File: src/rtl/mem_arbiter.sv
// mem_arbiter: shares one physical-memory line port between the I-cache and D-cache; define MEM_ARB_RR_EN for round-robin on simultaneous requests
module mem_arbiter #(
    parameter int ADDR_W = 32,
    parameter int LINE_W = 256
) (
    input  logic              clk,
    input  logic              rst,
    input  logic              instr_read_i,
    input  logic [ADDR_W-1:0] instr_addr_i,
    input  logic              data_read_i,
    input  logic              data_write_i,
    input  logic [ADDR_W-1:0] data_addr_i,
    input  logic [LINE_W-1:0] data_wdata_i,
    output logic              instr_mem_resp_o,
    output logic [LINE_W-1:0] instr_rdata_o,
    output logic              data_mem_resp_o,
    output logic [LINE_W-1:0] data_rdata_o,
    output logic              pmem_read_o,
    output logic              pmem_write_o,
    output logic [ADDR_W-1:0] pmem_addr_o,
    output logic [LINE_W-1:0] pmem_wdata_o,
    input  logic [LINE_W-1:0] pmem_rdata_i,
    input  logic              pmem_resp_i
);
    typedef enum logic [1:0] {IDLE, SERVE_I, SERVE_D} state_t;
    state_t state, state_n;
    logic              op_write;
    logic [ADDR_W-1:0] addr_q;
    logic [LINE_W-1:0] wdata_q;
    logic              data_req, grant_d, grant_i;
    assign data_req = data_read_i | data_write_i;
`ifdef MEM_ARB_RR_EN
    logic last_d;
    assign grant_d = data_req & ~(instr_read_i & last_d);
    // remember the last winner so the other port takes the next tie; reset lets data win first
    always_ff @(posedge clk or posedge rst)
        if (rst) last_d <= 1'b0;
        else if (state == IDLE && (grant_d | grant_i)) last_d <= grant_d;
`else
    assign grant_d = data_req;
`endif
    assign grant_i = instr_read_i & ~grant_d;
    // state register
    always_ff @(posedge clk or posedge rst)
        if (rst) state <= IDLE;
        else state <= state_n;
    // capture the granted request so later input changes cannot disturb the transaction
    always_ff @(posedge clk or posedge rst)
        if (rst) begin
            addr_q   <= '0;
            wdata_q  <= '0;
            op_write <= 1'b0;
        end else if (state == IDLE && grant_d) begin
            addr_q   <= data_addr_i;
            wdata_q  <= data_wdata_i;
            op_write <= data_write_i;
        end else if (state == IDLE && grant_i) begin
            addr_q   <= instr_addr_i;
            wdata_q  <= '0;
            op_write <= 1'b0;
        end
    // grant from IDLE, then stay until memory completes; illegal encodings fall back to IDLE
    always_comb begin
        state_n = IDLE;
        if (state == IDLE) state_n = grant_d ? SERVE_D : grant_i ? SERVE_I : IDLE;
        else if (state == SERVE_I || state == SERVE_D) state_n = pmem_resp_i ? IDLE : state;
    end
    assign pmem_read_o      = state == SERVE_I || (state == SERVE_D && !op_write);
    assign pmem_write_o     = state == SERVE_D && op_write;
    assign pmem_addr_o      = addr_q;
    assign pmem_wdata_o     = wdata_q;
    assign instr_mem_resp_o = state == SERVE_I && pmem_resp_i;
    assign data_mem_resp_o  = state == SERVE_D && pmem_resp_i;
    assign instr_rdata_o    = instr_mem_resp_o ? pmem_rdata_i : '0;
    assign data_rdata_o     = data_mem_resp_o ? pmem_rdata_i : '0;
endmodule

File: config.mk
export PLATFORM = asap7
export DESIGN_NAME = mem_arbiter
export DESIGN_NICKNAME = d
export VERILOG_FILES = /design/src/rtl/mem_arbiter.sv
export SDC_FILE = /design/constraint.sdc
export NUM_CORES = 1
export LEC_CHECK = 0
export ABC_AREA = 0
export BUFFER_PORTS_ARGS = -buffer_cell BUFx2_ASAP7_75t_R
export CORE_AREA = 1 1 46 46.2
export CORNER = TC
export CTS_CLUSTER_SIZE = 20
export DETAILED_ROUTE_END_ITERATION = 10
export DIE_AREA = 0 0 47 47.2
export GPL_TIMING_DRIVEN = 0
export PLACE_DENSITY = 0.37
export SETUP_SLACK_MARGIN = 30.0
export SYNTH_ARGS = -nofsm -noshare
export SYNTH_HDL_FRONTEND = slang
export SYNTH_SLANG_ARGS = --single-unit
File: constraint.sdc
# times in ps, capacitances in fF
create_clock -name clk -period 2220 [get_ports clk]
set_clock_uncertainty 20 [all_clocks]
set_input_delay 222 -clock clk [delete_from_list [all_inputs] [get_ports clk]]
set_output_delay 222 -clock clk [all_outputs]
set_load 2 [all_outputs]
File: asap7_excerpts/config.mk
# Excerpt of asap7/config.mk
# The design's config.mk overrides what is set with ?=.
export DONT_USE_CELLS          = *x1p*_ASAP7* *xp*_ASAP7*
export DONT_USE_CELLS          += SDF* ICG*
export IO_PLACER_H             ?= M4
export IO_PLACER_V             ?= M5
export MIN_ROUTING_LAYER       ?= M2
export MIN_CLK_ROUTING_LAYER   ?= M4
export MAX_ROUTING_LAYER       ?= M7
File: asap7_excerpts/tech.lef
# Excerpt of asap7/lef/asap7_tech_1x_201209.lef
LAYER M2
  TYPE ROUTING ;
  DIRECTION HORIZONTAL ;
  WIDTH 0.018 ;
  PITCH 0.045 0.036 ;
END M2
LAYER M3
  TYPE ROUTING ;
  DIRECTION VERTICAL ;
  PITCH 0.036 ;
  WIDTH 0.018 ;
END M3
LAYER M4
  TYPE ROUTING ;
  DIRECTION HORIZONTAL ;
  PITCH 0.048 ;
  WIDTH 0.024 ;
END M4
LAYER M5
  TYPE ROUTING ;
  DIRECTION VERTICAL ;
  PITCH 0.048 ;
  WIDTH 0.024 ;
END M5
LAYER M6
  TYPE ROUTING ;
  DIRECTION HORIZONTAL ;
  PITCH 0.064 ;
  WIDTH 0.032 ;
END M6
LAYER M7
  TYPE ROUTING ;
  DIRECTION VERTICAL ;
  PITCH 0.064 ;
  WIDTH 0.032 ;
  TYPE ROUTING ;
  DIRECTION VERTICAL ;
END M7
# Excerpt of asap7/lef/asap7sc7p5t_28_R_1x_220121a.lef
SITE asap7sc7p5t
  CLASS CORE ;
  SIZE 0.054 BY 0.270 ;
END asap7sc7p5t
File: asap7_excerpts/setRC.tcl
# Excerpt of asap7/setRC.tcl
# kohm/um and fF/um, for estimates until the routed wires are extracted.
set_layer_rc -layer M2 -resistance 4.62311E-02 -capacitance 1.84542E-01
set_layer_rc -layer M3 -resistance 3.63251E-02 -capacitance 1.53955E-01
set_layer_rc -layer M4 -resistance 2.03083E-02 -capacitance 1.89434E-01
set_layer_rc -layer M5 -resistance 1.93005E-02 -capacitance 1.71593E-01
set_layer_rc -layer M6 -resistance 1.18619E-02 -capacitance 1.76146E-01
set_layer_rc -layer M7 -resistance 1.25311E-02 -capacitance 1.47030E-01
set_wire_rc -signal -resistance 3.23151E-02 -capacitance 1.73323E-01
set_wire_rc -clock -resistance 5.13971E-02 -capacitance 1.44549E-01
File: asap7_excerpts/cells.lib
/* Parts of the Liberty data used for synthesis and timing (excerpt, values as in the source). It
   holds, for a selection of cell families, the type with the most instances after synthesis of run
   1. Some cells of the worst setup path after synthesis of run 1 are included. Some of that path's
   arcs have their delay table, in full. The other tables are samples, cut to their first index
   points. All files have the units and conditions of the first. Everything else is left out. */
/* asap7/lib/NLDM/asap7sc7p5t_INVBUF_RVT_TT_nldm_220122.lib.gz */
library (asap7sc7p5t_INVBUF_RVT_TT_nldm_211120) {
  delay_model : table_lookup;
  capacitive_load_unit (1,ff);
  leakage_power_unit : "1pW";
  time_unit : "1ps";
  voltage_unit : "1V";
  nom_temperature : 25;
  nom_voltage : 0.7;
  operating_conditions (PVT_0P7V_25C) {
    process : 1;
    temperature : 25;
    voltage : 0.7;
  }
  lu_table_template (delay_template_7x7_x1) {
    variable_1 : input_net_transition;
    variable_2 : total_output_net_capacitance;
  }
  cell (BUFx2_ASAP7_75t_R) {
    area : 0.0729;
    pin (Y) {
      direction : output;
      function : "A";
      timing () {
        related_pin : "A";
        timing_sense : positive_unate;
        timing_type : combinational;
        cell_rise (delay_template_7x7_x1) {
          index_1 ("5, 10, 20, 40, 80, 160, 320");
          index_2 ("1.44, 2.88, 5.76, 11.52, 23.04, 46.08, 92.16");
          values ( \
            "17.1391, 20.4947, 26.5415, 38.1179, 60.9729, 106.576, 197.685", \
            "18.9382, 22.2233, 28.3809, 39.8884, 62.7182, 108.327, 199.436", \
            "22.2077, 25.515, 31.5351, 43.0399, 65.9169, 111.526, 202.637", \
            "27.6291, 31.04, 37.1229, 48.6769, 71.4952, 117.088, 208.215", \
            "34.9755, 38.488, 44.615, 56.2311, 79.1033, 124.755, 215.846", \
            "44.65, 48.4698, 54.6971, 66.3408, 89.2373, 135.164, 226.117", \
            "56.8816, 61.3067, 67.9985, 79.7046, 102.412, 148.057, 239.265" \
          );
        }
      }
    }
    pin (A) {
      direction : input;
      capacitance : 0.534279;
      rise_capacitance : 0.534279;
      fall_capacitance : 0.53423;
    }
  }
  cell (BUFx3_ASAP7_75t_R) {
    area : 0.08748;
    pin (Y) {
      direction : output;
      function : "A";
      timing () {
        related_pin : "A";
        timing_sense : positive_unate;
        timing_type : combinational;
        cell_rise (delay_template_7x7_x1) {
          index_1 ("5, 10, 20, 40, 80, 160, 320");
          index_2 ("1.44, 2.88, 5.76, 11.52, 23.04, 46.08, 92.16");
          values ( \
            "15.3359, 17.743, 21.9643, 29.8402, 45.2127, 75.7325, 136.685", \
            "17.108, 19.5031, 23.7218, 31.6066, 46.9681, 77.5072, 138.462", \
            "20.3993, 22.7706, 26.961, 34.7612, 50.1283, 80.6707, 141.619", \
            "25.6271, 28.069, 32.3295, 40.228, 55.5787, 85.9752, 146.954", \
            "32.6833, 35.2581, 39.5581, 47.4627, 62.842, 93.3083, 154.336", \
            "41.9449, 44.8229, 49.3642, 57.2867, 72.6131, 103.187, 164.469", \
            "53.6869, 56.99, 62.0785, 70.2437, 85.4655, 115.86, 176.886" \
          );
        }
      }
    }
    pin (A) {
      direction : input;
      capacitance : 0.62959;
      rise_capacitance : 0.62959;
      fall_capacitance : 0.629566;
    }
  }
  cell (INVx1_ASAP7_75t_R) {
    area : 0.04374;
    leakage_power () {
      value : 51.1588;
    }
    pin (Y) {
      direction : output;
      function : "!A";
    }
    pin (A) {
      direction : input;
      capacitance : 0.619928;
      rise_capacitance : 0.619928;
      fall_capacitance : 0.619647;
    }
  }
}
/* asap7/lib/NLDM/asap7sc7p5t_SEQ_RVT_TT_nldm_220123.lib */
library (asap7sc7p5t_SEQ_RVT_TT_nldm_220123) {
  power_lut_template (passive_power_template_7x1) {
    variable_1 : input_transition_time;
  }
  cell (DFFASRHQNx1_ASAP7_75t_R) {
    area : 0.37908;
    leakage_power () {
      value : 288.555;
    }
    pin (QN) {
      direction : output;
      function : "IQN";
    }
    pin (CLK) {
      direction : input;
      capacitance : 0.462899;
      rise_capacitance : 0.462899;
      fall_capacitance : 0.461096;
      internal_power () {
        when : "(!D * !RESETN * !SETN * !QN)";
        rise_power (passive_power_template_7x1) {
          index_1 ("5, 10, 20");
          values ( \
            "0.267014, 0.264108, 0.259228" \
          );
        }
      }
    }
    pin (D) {
      direction : input;
      capacitance : 0.561679;
      rise_capacitance : 0.561679;
      fall_capacitance : 0.558755;
    }
    pin (RESETN) {
      direction : input;
      capacitance : 0.73979;
      rise_capacitance : 0.73979;
      fall_capacitance : 0.737324;
    }
    pin (SETN) {
      direction : input;
      capacitance : 1.07945;
      rise_capacitance : 1.07724;
      fall_capacitance : 1.07945;
    }
    ff (IQN,IQNN) {
      clear : "!SETN";
      clocked_on : "CLK";
      next_state : "!D";
      preset : "!RESETN";
    }
  }
}
/* asap7/lib/NLDM/asap7sc7p5t_SIMPLE_RVT_TT_nldm_211120.lib.gz */
library (asap7sc7p5t_SIMPLE_RVT_TT_nldm_211120) {
  lu_table_template (delay_template_7x7_x1) {
    variable_1 : input_net_transition;
    variable_2 : total_output_net_capacitance;
  }
  power_lut_template (power_template_7x7_x1) {
    variable_1 : input_transition_time;
    variable_2 : total_output_net_capacitance;
  }
  cell (AND2x2_ASAP7_75t_R) {
    area : 0.08748;
    leakage_power () {
      value : 149.786;
    }
    pin (Y) {
      direction : output;
      function : "(A * B)";
      timing () {
        related_pin : "B";
        timing_sense : positive_unate;
        timing_type : combinational;
        cell_rise (delay_template_7x7_x1) {
          index_1 ("5, 10, 20, 40, 80, 160, 320");
          index_2 ("1.44, 2.88, 5.76, 11.52, 23.04, 46.08, 92.16");
          values ( \
            "19.3874, 22.9997, 29.2926, 41.028, 63.9819, 109.645, 200.823", \
            "21.042, 24.6474, 30.9179, 42.684, 65.5665, 111.298, 202.421", \
            "24.0901, 27.6689, 33.958, 45.7099, 68.6626, 114.338, 205.529", \
            "29.1856, 32.8519, 39.2134, 50.9233, 73.883, 119.549, 210.757", \
            "35.9253, 39.6315, 46.0417, 57.8838, 80.9535, 126.654, 217.862", \
            "44.7857, 48.6958, 55.1477, 66.9493, 90.0904, 136.087, 227.247", \
            "55.5272, 59.9823, 66.7524, 78.5316, 101.355, 147.208, 238.648" \
          );
        }
      }
      internal_power () {
        related_pin : "B";
        rise_power (power_template_7x7_x1) {
          index_1 ("5, 10");
          index_2 ("1.44, 2.88, 5.76");
          values ( \
            "0.175097, 0.183024, 0.191141", \
            "0.171715, 0.179555, 0.187858" \
          );
        }
      }
    }
    pin (A) {
      direction : input;
      capacitance : 0.483326;
      rise_capacitance : 0.483326;
      fall_capacitance : 0.470103;
    }
    pin (B) {
      direction : input;
      capacitance : 0.526322;
      rise_capacitance : 0.526025;
      fall_capacitance : 0.526322;
    }
  }
}
[The excerpt's cells in the synthesized netlist of run 1]
Instances and area
  AND2x2: number 512, area of all instances 44.790 µm²
  INVx1: number 293, area of all instances 12.816 µm²
  DFFASRHQNx1: number 291, area of all instances 110.312 µm²
  BUFx2: number 89, area of all instances 6.488 µm²
  BUFx3: number 34, area of all instances 2.974 µm²
  other types (16): number 333, area of all instances 41.305 µm²
  total: number 1552, area of all instances 218.685 µm²

[Worst setup path after synthesis of run 1, arc by arc]
OpenSTA, ideal clock, no wires.
Launch
  path kind: input -> output
  arrival at the input port: 222.0 ps
Arcs
  AND3x1: timing arc C to Y, edge in and out rise to rise, input transition 0.0 ps, load capacitance 2.86 fF, arc delay 32.5 ps, output arrival 254.5 ps
  BUFx2: timing arc A to Y, edge in and out rise to rise, input transition 31.4 ps, load capacitance 5.57 fF, arc delay 34.3 ps, output arrival 288.8 ps
  BUFx3: timing arc A to Y, edge in and out rise to rise, input transition 28.4 ps, load capacitance 5.26 fF, arc delay 28.5 ps, output arrival 317.3 ps
  AND2x2: timing arc B to Y, edge in and out rise to rise, input transition 19.9 ps, load capacitance 2.00 fF, arc delay 25.5 ps, output arrival 342.7 ps
At the end point
  arrival time: 342.7 ps
  data required time: 1978.0 ps
  setup slack: 1635.3 ps

==> flow_summary.json, run 1 <==
{
  "status": "completed",
  "cpPeakStageDelay_ps": 52,
  "dpl.hpwl_mm": 16.5,
  "hold_slack_ps": 47.4,
  "grt-ovfl-total": 0,
  "dr.pass1.iters": 4,
  "cap_violations": 0,
  "syn_to_final_growth_pct": 63.7,
  "peakVddDrop_v": 0.000832,
  "crit_slowest_cell": "AND3x1",
  "layout_setup_ws_ps": 1505,
  "clockBufferDepth": 3,
  "yosys_warnings": 1,
  "startpoint_type": "input port",
  "clockRootBuffer": "BUFx16f",
  "route.detailed.drc": 0,
  "slew_headroom_pct": 57.3,
  "cts_setup_buffers": 0,
  "yosys.area_share.simple_pct": 21.0,
  "endpoint_kind": "primary output",
  "rsz0062_at_grt": "false",
  "die_width_um": 47,
  "syn-instance-count": 1552,
  "synthAdderAreaFrac_pct": 0,
  "worstSetupPathType": "input port to primary output",
  "antenna_cells": 0,
  "gp_congestion": 0.810,
  "die-area_um2": 2220,
  "clock_latency_ps": 79,
  "grt_pass1_vias": 22600,
  "wl_per_cell_um": 5.02,
  "drv_slew": 0,
  "preCtsSetupSlack_ps": 1471,
  "required_ps": 1978,
  "cp_common_cell": "BUFx2",
  "cts.sinks": 291,
  "ys_seq_elements": 291,
  "ant_nets": 0,
  "synth_cell_types": 21,
  "synth_compound_area_share_pct": 16.6,
  "grt_start_max_net_pins": 55,
  "rows": 167,
  "synth_xor_area_share_pct": 0,
  "track_usage_pct": 9.49,
  "crit_fanout": 10,
  "fillers": 8820,
  "cts_buffers": 20,
  "max_freq_mhz": 1400,
  "die_h_um": 47.2,
  "syn_area_um2": 219,
  "fp.coreArea_um2": 2030,
  "synth_comb_area_leader": "simple AND/OR/NAND/NOR gates",
  "path_cells": "BUFx2 -> AND3x1 -> BUFx3 -> BUFx2 -> AND2x2 -> BUFx2",
  "nets": 3837,
  "hold_violations": 0,
  "timing.final.crit_period_ps": 715,
  "critPathArrivalTime_ps": 473,
  "power_leakage_nw": 305,
  "pwr_density_cell_nw_per_um2": 2620,
  "syn_avg_cell_area_um2": 0.141,
  "hp-class": "flop to flop",
  "dr_total_vias": 24600,
  "pin_count": 1386,
  "htreeDepth": 1,
  "finalCritPeriodShare_pct": 32.2,
  "cts_resized": 0,
  "synth_seq_area_share_pct": 50.4,
  "tritoncts": "built",
  "fin_setup_tns_ps": 0,
  "dr.first_iter.drc_count": 378,
  "initial_utilization_pct": 10.8,
  "grt_first_pass_wirelength_mm": 22.7,
  "viasPerCell": 6.69,
  "io_buffers": 1385,
  "path_clk_slew_ps": 15,
  "routed_wl_mm": 18.5,
  "drive_above_1_share_pct": 65.6,
  "setup_violations": 0,
  "worst_slew_pin_slew_ps": 137,
  "postCtsHoldBufs": 0
}
[final timing paths]
check | depth (start not counted) | startpoint | slack, ps | end
hold / removal | 2 | pmem_wdata_o[141]$_DFFE_PP0P_ | 47 | pmem_wdata_o[141]$_DFFE_PP0P_
setup / recovery | 6 | pmem_resp_i | 1505 | instr_rdata_o[39]
min in group asynchronous | 2 | rst | 129 | pmem_addr_o[2]$_DFFE_PP0P_
setup reg to reg | 4 | state[1]$_DFFE_PP0P_ | 1924 | pmem_addr_o[1]$_DFFE_PP0P_
max in group asynchronous | 7 | rst | 1736 | pmem_wdata_o[141]$_DFFE_PP0P_
hold reg to reg | 2 | pmem_wdata_o[141]$_DFFE_PP0P_ | 47 | pmem_wdata_o[141]$_DFFE_PP0P_
[power breakdown]
part / switching [mW] / internal (mW) / total, mW
sequential: 0.0205 / 0.258 / 0.278
combinational: 0.281 / 0.218 / 0.499
clock: 0.0638 / 0.0978 / 0.162
total: 0.365 / 0.573 / 0.939
[cell usage after synthesis]
| cell type | count | area share, % |
|---|---|---|
| AND2x2 | 512 | 20 |
| AND2x4 | 1 | 0.067 |
| AND3x1 | 4 | 0.16 |
| AO21x1 | 1 | 0.040 |
| AO32x1 | 237 | 13 |
| AO32x2 | 20 | 1.2 |
| AOI21x1 | 1 | 0.053 |
| BUFx2 | 89 | 3.0 |
| BUFx3 | 34 | 1.4 |
| BUFx4f | 3 | 0.16 |
| BUFx6f | 24 | 1.6 |
| DFFASRHQNx1 | 291 | 50 |
| INVx1 | 293 | 5.9 |
| NAND2x1 | 2 | 0.080 |
| OA21x2 | 1 | 0.047 |
| OA222x2 | 32 | 2.6 |
| OAI21x1 | 1 | 0.053 |
| OR2x2 | 2 | 0.080 |
| OR3x1 | 2 | 0.080 |
| OR4x1 | 1 | 0.047 |
| TIEHIx1 | 1 | 0.020 |
[cells by family after synthesis]
family | count (synthesis)
simple gates | 524
other cells | 1
compound gates | 293
buf+inv | 443
flops | 291
[critical path, delay by kind of cell]
family | cells | cell delay, ps
buffers and inverters | 4 | 136
and+or+nand+nor | 2 | 88
[cell type report]
cell class | count | area, um^2 | share of cell area (%)
buffer | 150 | 13.3 | 3.72
clock buffer | 26 | 9.54 | 2.66
clock inverter | 5 | 1.18 | 0.330
inverter | 293 | 12.9 | 3.59
multi-input combinational | 817 | 82.2 | 23.0
sequential | 291 | 110 | 30.8
tap | 418 | 12.2 | 3.41
tie | 291 | 12.7 | 3.56
timing repair buffer | 1391 | 104 | 28.9
[layout by cell type, fill, tap and decap left out, drive strengths merged]
cell type / n
OA21: 1
CKINVDC: 3
OR3: 2
AND3: 4
INV: 295
AO32: 257
AND2: 513
OA222: 32
OR2: 2
AO21: 1
DFFASRHQN: 291
BUF: 1567
NAND2: 2
OR4: 1
OAI21: 1
AOI21: 1
TIEHI: 291
[layer usage]
layer	global-route usage, %	share of wire, %	wire length [um]	up-vias
M1	-	-	-	8245
M2	15.0	29	5270	13100
M3	17.9	43	7960	2270
M4	6.68	14	2590	957
M5	7.75	14	2660	10
M6	0	0	0	4
M7	0	0.011	2	-
[state kept, by name, indices dropped and copies added, names as in the netlist]
signal	flops
pmem_addr_o	32
state	2
pmem_wdata_o	256
op_write	1
[through the flow]
step / utilization (%) / instances / total power, mW / cell area [um^2]
after detailed placement: 17.1 / 3651 / 0.791 / 347
after floorplan: - / 1842 / 0.568 / 231
after CTS: 17.7 / 3682 / 0.954 / 358
after global routing: 17.7 / 3682 / 0.979 / 358
final: 17.7 / 3682 / 0.939 / 358
after global placement: 17.0 / 3645 / 0.794 / 345
No activity file was read; power rests on OpenSTA's default activity.
==> run 2, diff against run 1 <==
==> config.mk (replaced) <==
export PLATFORM = asap7
export DESIGN_NAME = mem_arbiter
export DESIGN_NICKNAME = d
export VERILOG_FILES = /design/src/rtl/mem_arbiter.sv
export SDC_FILE = /design/constraint.sdc
export NUM_CORES = 1
export LEC_CHECK = 0
export ABC_AREA = 1
export BUFFER_PORTS_ARGS = -buffer_cell BUFx2_ASAP7_75t_R
export CORE_AREA = 1 1 45.8 46
export CORNER = TC
export CTS_CLUSTER_SIZE = 20
export DETAILED_ROUTE_END_ITERATION = 10
export DIE_AREA = 0 0 46.8 47
export GPL_TIMING_DRIVEN = 0
export PLACE_DENSITY = 0.39
export SETUP_SLACK_MARGIN = 30.0
export SYNTH_ARGS = -nofsm -noshare
export SYNTH_HDL_FRONTEND = slang
export SYNTH_SLANG_ARGS = --single-unit
==> constraint.sdc (replaced) <==
# times in ps, capacitances in fF
create_clock -name clk -period 660 [get_ports clk]
set_clock_uncertainty 20 [all_clocks]
set_input_delay 66 -clock clk [delete_from_list [all_inputs] [get_ports clk]]
set_output_delay 66 -clock clk [all_outputs]
set_load 2 [all_outputs]
==> run 2 against run 1 <==
Final cell count is 33% higher. Cell area is 27% higher. Critical path depth is 1 higher. Highest routed layer unchanged. Routed wire length is 15% higher. First-iteration DRC count is 32% higher. Sequential share of layout area is 6.6 points lower. Flip-flop and latch count stayed put. Total power grew to 4.1 times the previous value. Global-route usage is 1.7 points higher. Die area is 0.85% lower. Clock power grew to 3.5 times the previous value.
==> flow_summary.json, run 2 <==
{
  "synthArstFlopShare_pct": 100,
  "setup_violations": 0,
  "cap_violations": 0,
  "worst_slew_pin_slew_ps": 241,
  "dr_total_vias": 31400,
  "die-area_um2": 2200,
  "post-route-util_pct": 22.7,
  "cts_setup_buffers": 0,
  "drv_slew": 0,
  "finalCritPeriodShare_pct": 71.5,
  "p_switching_mw": 1.62,
  "yosys_warnings": 1,
  "synth_cell_types": 21,
  "syn-instance-count": 1914,
  "grt_start_max_net_pins": 80,
  "min_from": "data_wdata_i[9]",
  "cp_common_cell": "BUFx3",
  "seq_power_share_pct": 27.9,
  "hold_violations": 0,
  "dpl.hpwl_mm": 18.9,
  "endpoint_kind": "primary output",
  "synth_compound_area_share_pct": 17.9,
  "final_common_cell": "BUFx2",
  "die_width_um": 46.8,
  "largest_reg_flops": 256,
  "required_ps": 574,
  "htreeDepth": 1,
  "fin_setup_tns_ps": 0,
  "synth_xor_area_share_pct": 0,
  "track_usage_pct": 11.1,
  "path_cells": "INVx2 -> NAND2x2 -> NOR2x2 -> BUFx3 -> BUFx3 -> AND2x2 -> BUFx2",
  "peakVddDrop_v": 0.00248,
  "synthAdderAreaFrac_pct": 0,
  "syn_avg_cell_area_um2": 0.133,
  "die_h_um": 47,
  "crit_fanout": 10,
  "holdPathStages": 4,
  "syn_to_final_growth_pct": 79.7,
  "p_int_mw": 2.18,
  "reg2regPathDepth": 6,
  "max_freq_mhz": 2120,
  "netlist_top_cells_count": "INVx1 (552), DFFASRHQNx1 (291), AND3x1 (258), OAI22x1 (258), AND2x2 (256)",
  "cp_num_buf_inv": 4,
  "dr.pass1.iters": 6,
  "rows": 166,
  "critPathTopFamily": "buffers and inverters",
  "slew_headroom_pct": 24.6,
  "postPlaceCellArea_um2": 381,
  "synth_seq_area_share_pct": 43.5,
  "fp.coreArea_um2": 2010,
  "synth_comb_area_leader": "simple AND/OR/NAND/NOR gates",
  "grt-ovfl-total": 0,
  "critPathArrivalTime_ps": 386,
  "cts_buffers": 21,
  "grt_pass1_vias": 28200,
  "pwr_density_cell_nw_per_um2": 8340,
  "tritoncts": "built",
  "hold_slack_ps": 5.88,
  "clockBufferDepth": 3,
  "pin_count": 1386,
  "ant_nets": 0,
  "r2r-end": "pmem_wdata_o[142]$_DFFE_PP0P_",
  "design_area_um2": 456,
  "synth-main-ff-cell": "DFFASRHQNx1",
  "power_leakage_nw": 385,
  "r2r_slack_ps": 342,
  "io_buffers": 1384,
  "crit_slowest_cell": "DFFASRHQNx1",
  "synth_top_area_cell": "DFFASRHQNx1",
  "gp_congestion": 0.826,
  "clockPowerShare_pct": 15.0,
  "cts.sinks": 291,
  "timing.final.crit_period_ps": 472,
  "drive_above_1_share_pct": 60.3,
  "startpoint_type": "flop",
  "status": "completed",
  "nets": 5063,
  "yosys.area_share.simple_pct": 20.4,
  "routed_wl_mm": 21.3,
  "rr_startpoint": "state[0]$_DFFE_PP0P_",
  "hp-class": "input port to flop",
  "viasPerCell": 6.38,
  "syn_area_um2": 254,
  "ys_seq_elements": 291,
  "grt_first_pass_wirelength_mm": 26.6,
  "cpPeakStageDelay_ps": 89,
  "synth_area_leaders": "DFFASRHQNx1 (43%), OAI22x1 (15%), INVx1 (9.5%), AND3x1 (8.9%), AND2x2 (8.8%)",
  "wl_per_cell_um": 4.34,
  "switching_share_pct": 42.7,
  "holdPathEnd": "pmem_wdata_o[9]$_DFFE_PP0P_",
  "dr.first_iter.drc_count": 500,
  "combPwrFrac_pct": 57.2,
  "antenna_cells": 0,
  "layout_common_cells": "BUFx2 (2294), INVx1 (551), DFFASRHQNx1 (291), TIEHIx1 (291)",
  "synthMostInstantiatedCell": "INVx1",
  "path_clk_slew_ps": 15,
  "initial_utilization_pct": 12.6,
  "yosys.area.top_type_share_pct": 43.5,
  "design_power_total_mw": 3.80,
  "worstSetupPathType": "flop to primary output",
  "rsz0062_at_grt": "false",
  "startpoint": "state[0]$_DFFE_PP0P_",
  "clock_latency_ps": 80,
  "route.detailed.drc": 0,
  "clockRootBuffer": "BUFx16f"
}
-- run 2: worst max path at each step --
stage,cells after the start,end
after floorplan,1,op_write$_DFFE_PP0P_
after global placement,2,pmem_wdata_o[249]$_DFFE_PP0P_
after detailed placement,7,instr_rdata_o[166]
final,7,instr_rdata_o[76]
after CTS,7,instr_rdata_o[166]
after global routing,7,instr_rdata_o[166]
-- run 2: layer usage --
metal	routed length, um	share of wire [%]	global-route usage (%)	vias up
M7	65	0.30	0.256	-
M6	8	0.037	0.0223	8
M5	2060	9.7	6.09	14
M4	3130	15	8.10	973
M3	9580	45	21.9	2716
M2	6490	30	18.8	16900
M1	-	-	-	10700
-- run 2: cell families (layout without fill, tap and decap cells) --
group / Yosys count / after routing
flops: 291 / 291
simple gates: 588 / 588
buf+inv: 709 / 3001
compound gates: 325 / 325
other cells: 1 / 291
-- run 2: repair_timing --
action	in CTS	in global routing
hold endpoints to repair	344	40
setup endpoints to repair	0	0
hold buffers	810	56
gates resized for setup	0	0
-- run 2: cell type report --
cell class / count / area, um^2
clock buffer: 32 / 10.2
timing repair buffer: 2254 / 166
fill: 9566 / 1550
tie: 291 / 12.7
buffer: 156 / 21.8
inverter: 553 / 24.3
clock inverter: 6 / 1.30
multi-input combinational: 913 / 97.2
tap: 416 / 12.1
sequential: 291 / 110
-- run 2: tightest hold or removal path, cell delays in order --
cell,delay (ps)
BUFx2,16
BUFx2,17
INVx1,10
OAI22x1,10
-- run 2: stage by stage --
step           instances  worst slack [ps]
3_5_place_dp        4008               277
6_report            4912               188
4_1_cts             4856               180
5_1_grt             4912               169
2_1_floorplan       2204               179
3_3_place_gp        4004             -71.5
-- run 2: power by group through the flow --
stage                     combinational (mW)  sequential (mW)  clock, mW
after floorplan                         1.27             1.05          0
after global placement                  2.02             1.08          0
after detailed placement                2.02             1.08          0
after CTS                               2.18             1.06      0.580
after global routing                    2.28             1.08      0.597
final                                   2.17             1.06      0.568
==> run 3, diff against run 2 <==
--- a/config.mk
+++ b/config.mk
@@ -7,11 +7,11 @@
 export LEC_CHECK = 0
 export ABC_AREA = 1
 export BUFFER_PORTS_ARGS = -buffer_cell BUFx2_ASAP7_75t_R
-export CORE_AREA = 1 1 45.8 46
+export CORE_AREA = 1 1 46.6 46.8
 export CORNER = TC
 export CTS_CLUSTER_SIZE = 20
 export DETAILED_ROUTE_END_ITERATION = 10
-export DIE_AREA = 0 0 46.8 47
+export DIE_AREA = 0 0 47.6 47.8
 export GPL_TIMING_DRIVEN = 0
 export PLACE_DENSITY = 0.39
 export SETUP_SLACK_MARGIN = 30.0
==> constraint.sdc (replaced) <==
# times in ps, capacitances in fF
create_clock -name clk -period 410 [get_ports clk]
set_clock_uncertainty 20 [all_clocks]
set_input_delay 41 -clock clk [delete_from_list [all_inputs] [get_ports clk]]
set_output_delay 41 -clock clk [all_outputs]
set_load 2 [all_outputs]
==> run 3 against run 2 <==
The flow now finishes with violations (hold timing). Utilization increased by 0.68 points. Sequential share of layout area decreased by 1.5 points. Flip-flop and latch count unchanged. Clock-buffer cell count decreased by 4. Worst hold slack got worse by 8.9 ps. First-iteration DRC count increased by 8.0%. Global-route usage increased by 0.17 points. Final cell count increased by 6.2%. Combinational power increased by 83%. Critical path depth unchanged. Register-to-register slack got worse by 270 ps. Clock power increased by 61%. Critical path type unchanged. Largest cell class unchanged.
==> flow_summary.json, run 3 (same netlist as run 2, synthesis figures left out) <==
{
  "worst_slew_pin_slew_ps": 258,
  "clockBufferDepth": 3,
  "grt_start_max_net_pins": 113,
  "path_clk_slew_ps": 16,
  "cts.sinks": 291,
  "endpoint_kind": "primary output",
  "layout_common_cells": "BUFx2 (2503), INVx1 (551), DFFASRHQNx1 (291), TIEHIx1 (291), OAI22x1 (258)",
  "worstSetupPathType": "flop to primary output",
  "critPathArrivalTime_ps": 337,
  "clockRootBuffer": "BUFx16f",
  "multiInputGateArea_um2": 99.3,
  "viasPerCell": 6.35,
  "gp_congestion": 0.894,
  "hold_slack_ps": -3.03,
  "dpl.hpwl_mm": 19.7,
  "cap_violations": 0,
  "critPathTopFamily": "buffers and inverters",
  "routed_wl_mm": 22.5,
  "wl_per_cell_um": 4.32,
  "crit_fanout": 10,
  "grt_pass1_vias": 28800,
  "pwr_density_cell_nw_per_um2": 13600,
  "rsz0062_at_grt": "true",
  "die-area_um2": 2280,
  "status": "finished, violations left",
  "startpoint_type": "flop",
  "cp_common_cell": "BUFx6f",
  "nets": 5361,
  "endpoint": "instr_rdata_o[189]",
  "initial_utilization_pct": 12.2,
  "crit_slowest_cell": "DFFASRHQNx1",
  "tritoncts": "built",
  "cpPeakStageDelay_ps": 67,
  "route.detailed.drc": 0,
  "startpoint": "state[0]$_DFFE_PP0P_",
  "max_freq_mhz": 2510,
  "fp.coreArea_um2": 2080,
  "timing.final.crit_period_ps": 398,
  "preCtsSetupSlack_ps": 50.1,
  "postPlaceCellArea_um2": 381,
  "peakVddDrop_v": 0.00383,
  "finalCritPeriodShare_pct": 97.1,
  "setup_violations": 0,
  "path_cells": "INVx2 -> NAND2x2 -> NOR2x2 -> BUFx6f -> BUFx6f -> AND2x2 -> BUFx3",
  "largest_reg_flops": 256,
  "design_power_total_mw": 6.60,
  "rows": 169,
  "pin_count": 1386,
  "final_common_cell": "BUFx2",
  "die_width_um": 47.6,
  "io_buffers": 1384,
  "regArea_um2": 110,
  "clock_latency_ps": 86,
  "hold_violations": 2,
  "reg2regPathDepth": 8,
  "drive_above_1_share_pct": 62.9,
  "rr_startpoint": "state[1]$_DFFE_PP0P_",
  "slew_headroom_pct": 19.4,
  "syn_to_final_growth_pct": 91.6,
  "hp-class": "input port to flop",
  "grt_first_pass_wirelength_mm": 27.7,
  "grt-ovfl-total": 0,
  "track_usage_pct": 11.3,
  "layout_setup_ws_ps": 11.8,
  "htreeDepth": 1,
  "design_area_um2": 486,
  "fin_setup_tns_ps": 0,
  "ant_nets": 0,
  "violations": "hold timing",
  "fillers": 9978,
  "power_leakage_nw": 429,
  "required_ps": 349,
  "antenna_cells": 0,
  "drv_slew": 0,
  "worst-path-stages": 7,
  "cp_num_buf_inv": 4,
  "cts_buffers": 21,
  "die_h_um": 47.8,
  "r2r_slack_ps": 75,
  "dr_total_vias": 33100,
  "dr.first_iter.drc_count": 540,
  "r2r-end": "pmem_addr_o[3]$_DFFE_PP0P_",
  "dr.pass1.iters": 4
}
## run 3: timing repair
item                       4_1_cts  5_1_grt
setup buffers                    5        1
hold buffers                   814      333
hold endpoints to repair       375      106
gates cloned                     6        7
pin swaps                        2        4
setup endpoints to repair      514      504
## run 3: worst min path at each step
stage / start / end / slack, ps / depth (start not counted)
global route: data_wdata_i[209] / pmem_wdata_o[209]$_DFFE_PP0P_ / 0.3 / 5
floorplan: data_wdata_i[100] / pmem_wdata_o[100]$_DFFE_PP0P_ / 25 / 2
CTS: data_wdata_i[225] / pmem_wdata_o[225]$_DFFE_PP0P_ / -52 / 3
finish: data_wdata_i[209] / pmem_wdata_o[209]$_DFFE_PP0P_ / -3 / 5
detailed placement: pmem_wdata_o[217]$_DFFE_PP0P_ / pmem_wdata_o[217]$_DFFE_PP0P_ / 36 / 1
global placement: pmem_wdata_o[128]$_DFFE_PP0P_ / pmem_wdata_o[128]$_DFFE_PP0P_ / 35 / 1
## run 3: stage by stage
step	cells	utilization, %	hold WS (ps)
floorplan	2204	-	25.4
global placement	4011	18.3	35.4
detailed placement	4013	18.3	35.7
CTS	4874	21.9	-52.0
global route	5215	23.4	0.274
finish	5215	23.4	-3.03
## run 3: metal layers
metal / vias to the layer above / wire [um] / track usage [%]
M1: 11300 / - / -
M2: 17800 / 6560 / 18.7
M3: 2931 / 9710 / 20.9
M4: 991 / 3800 / 9.36
M5: 37 / 2360 / 7.17
M6: 24 / 48 / 0.222
M7: - / 57 / 0.112
## run 3: tightest hold or removal path: cells and delay by family
| kind | cells | cell delay (ps) |
|---|---|---|
| buffers and inverters | 4 | 64 |
| AOI/OAI and AO/OA | 1 | 9 |
## run 3: power breakdown
part	switching, mW	leakage [nW]	internal [mW]
clock	0.366	17.1	0.548
combinational	2.09	363	1.89
sequential	0.309	49.4	1.40
## run 3: cell type report
class	count	share of cell area, %
flip-flops and latches	291	22.7
clock buffers	28	2.02
multi-input cells	913	20.4
tie cells	291	2.62
well taps	423	2.54
plain buffers	156	5.35
clock inverters	8	0.285
inverters	553	5.01
repair buffers	2552	39.0
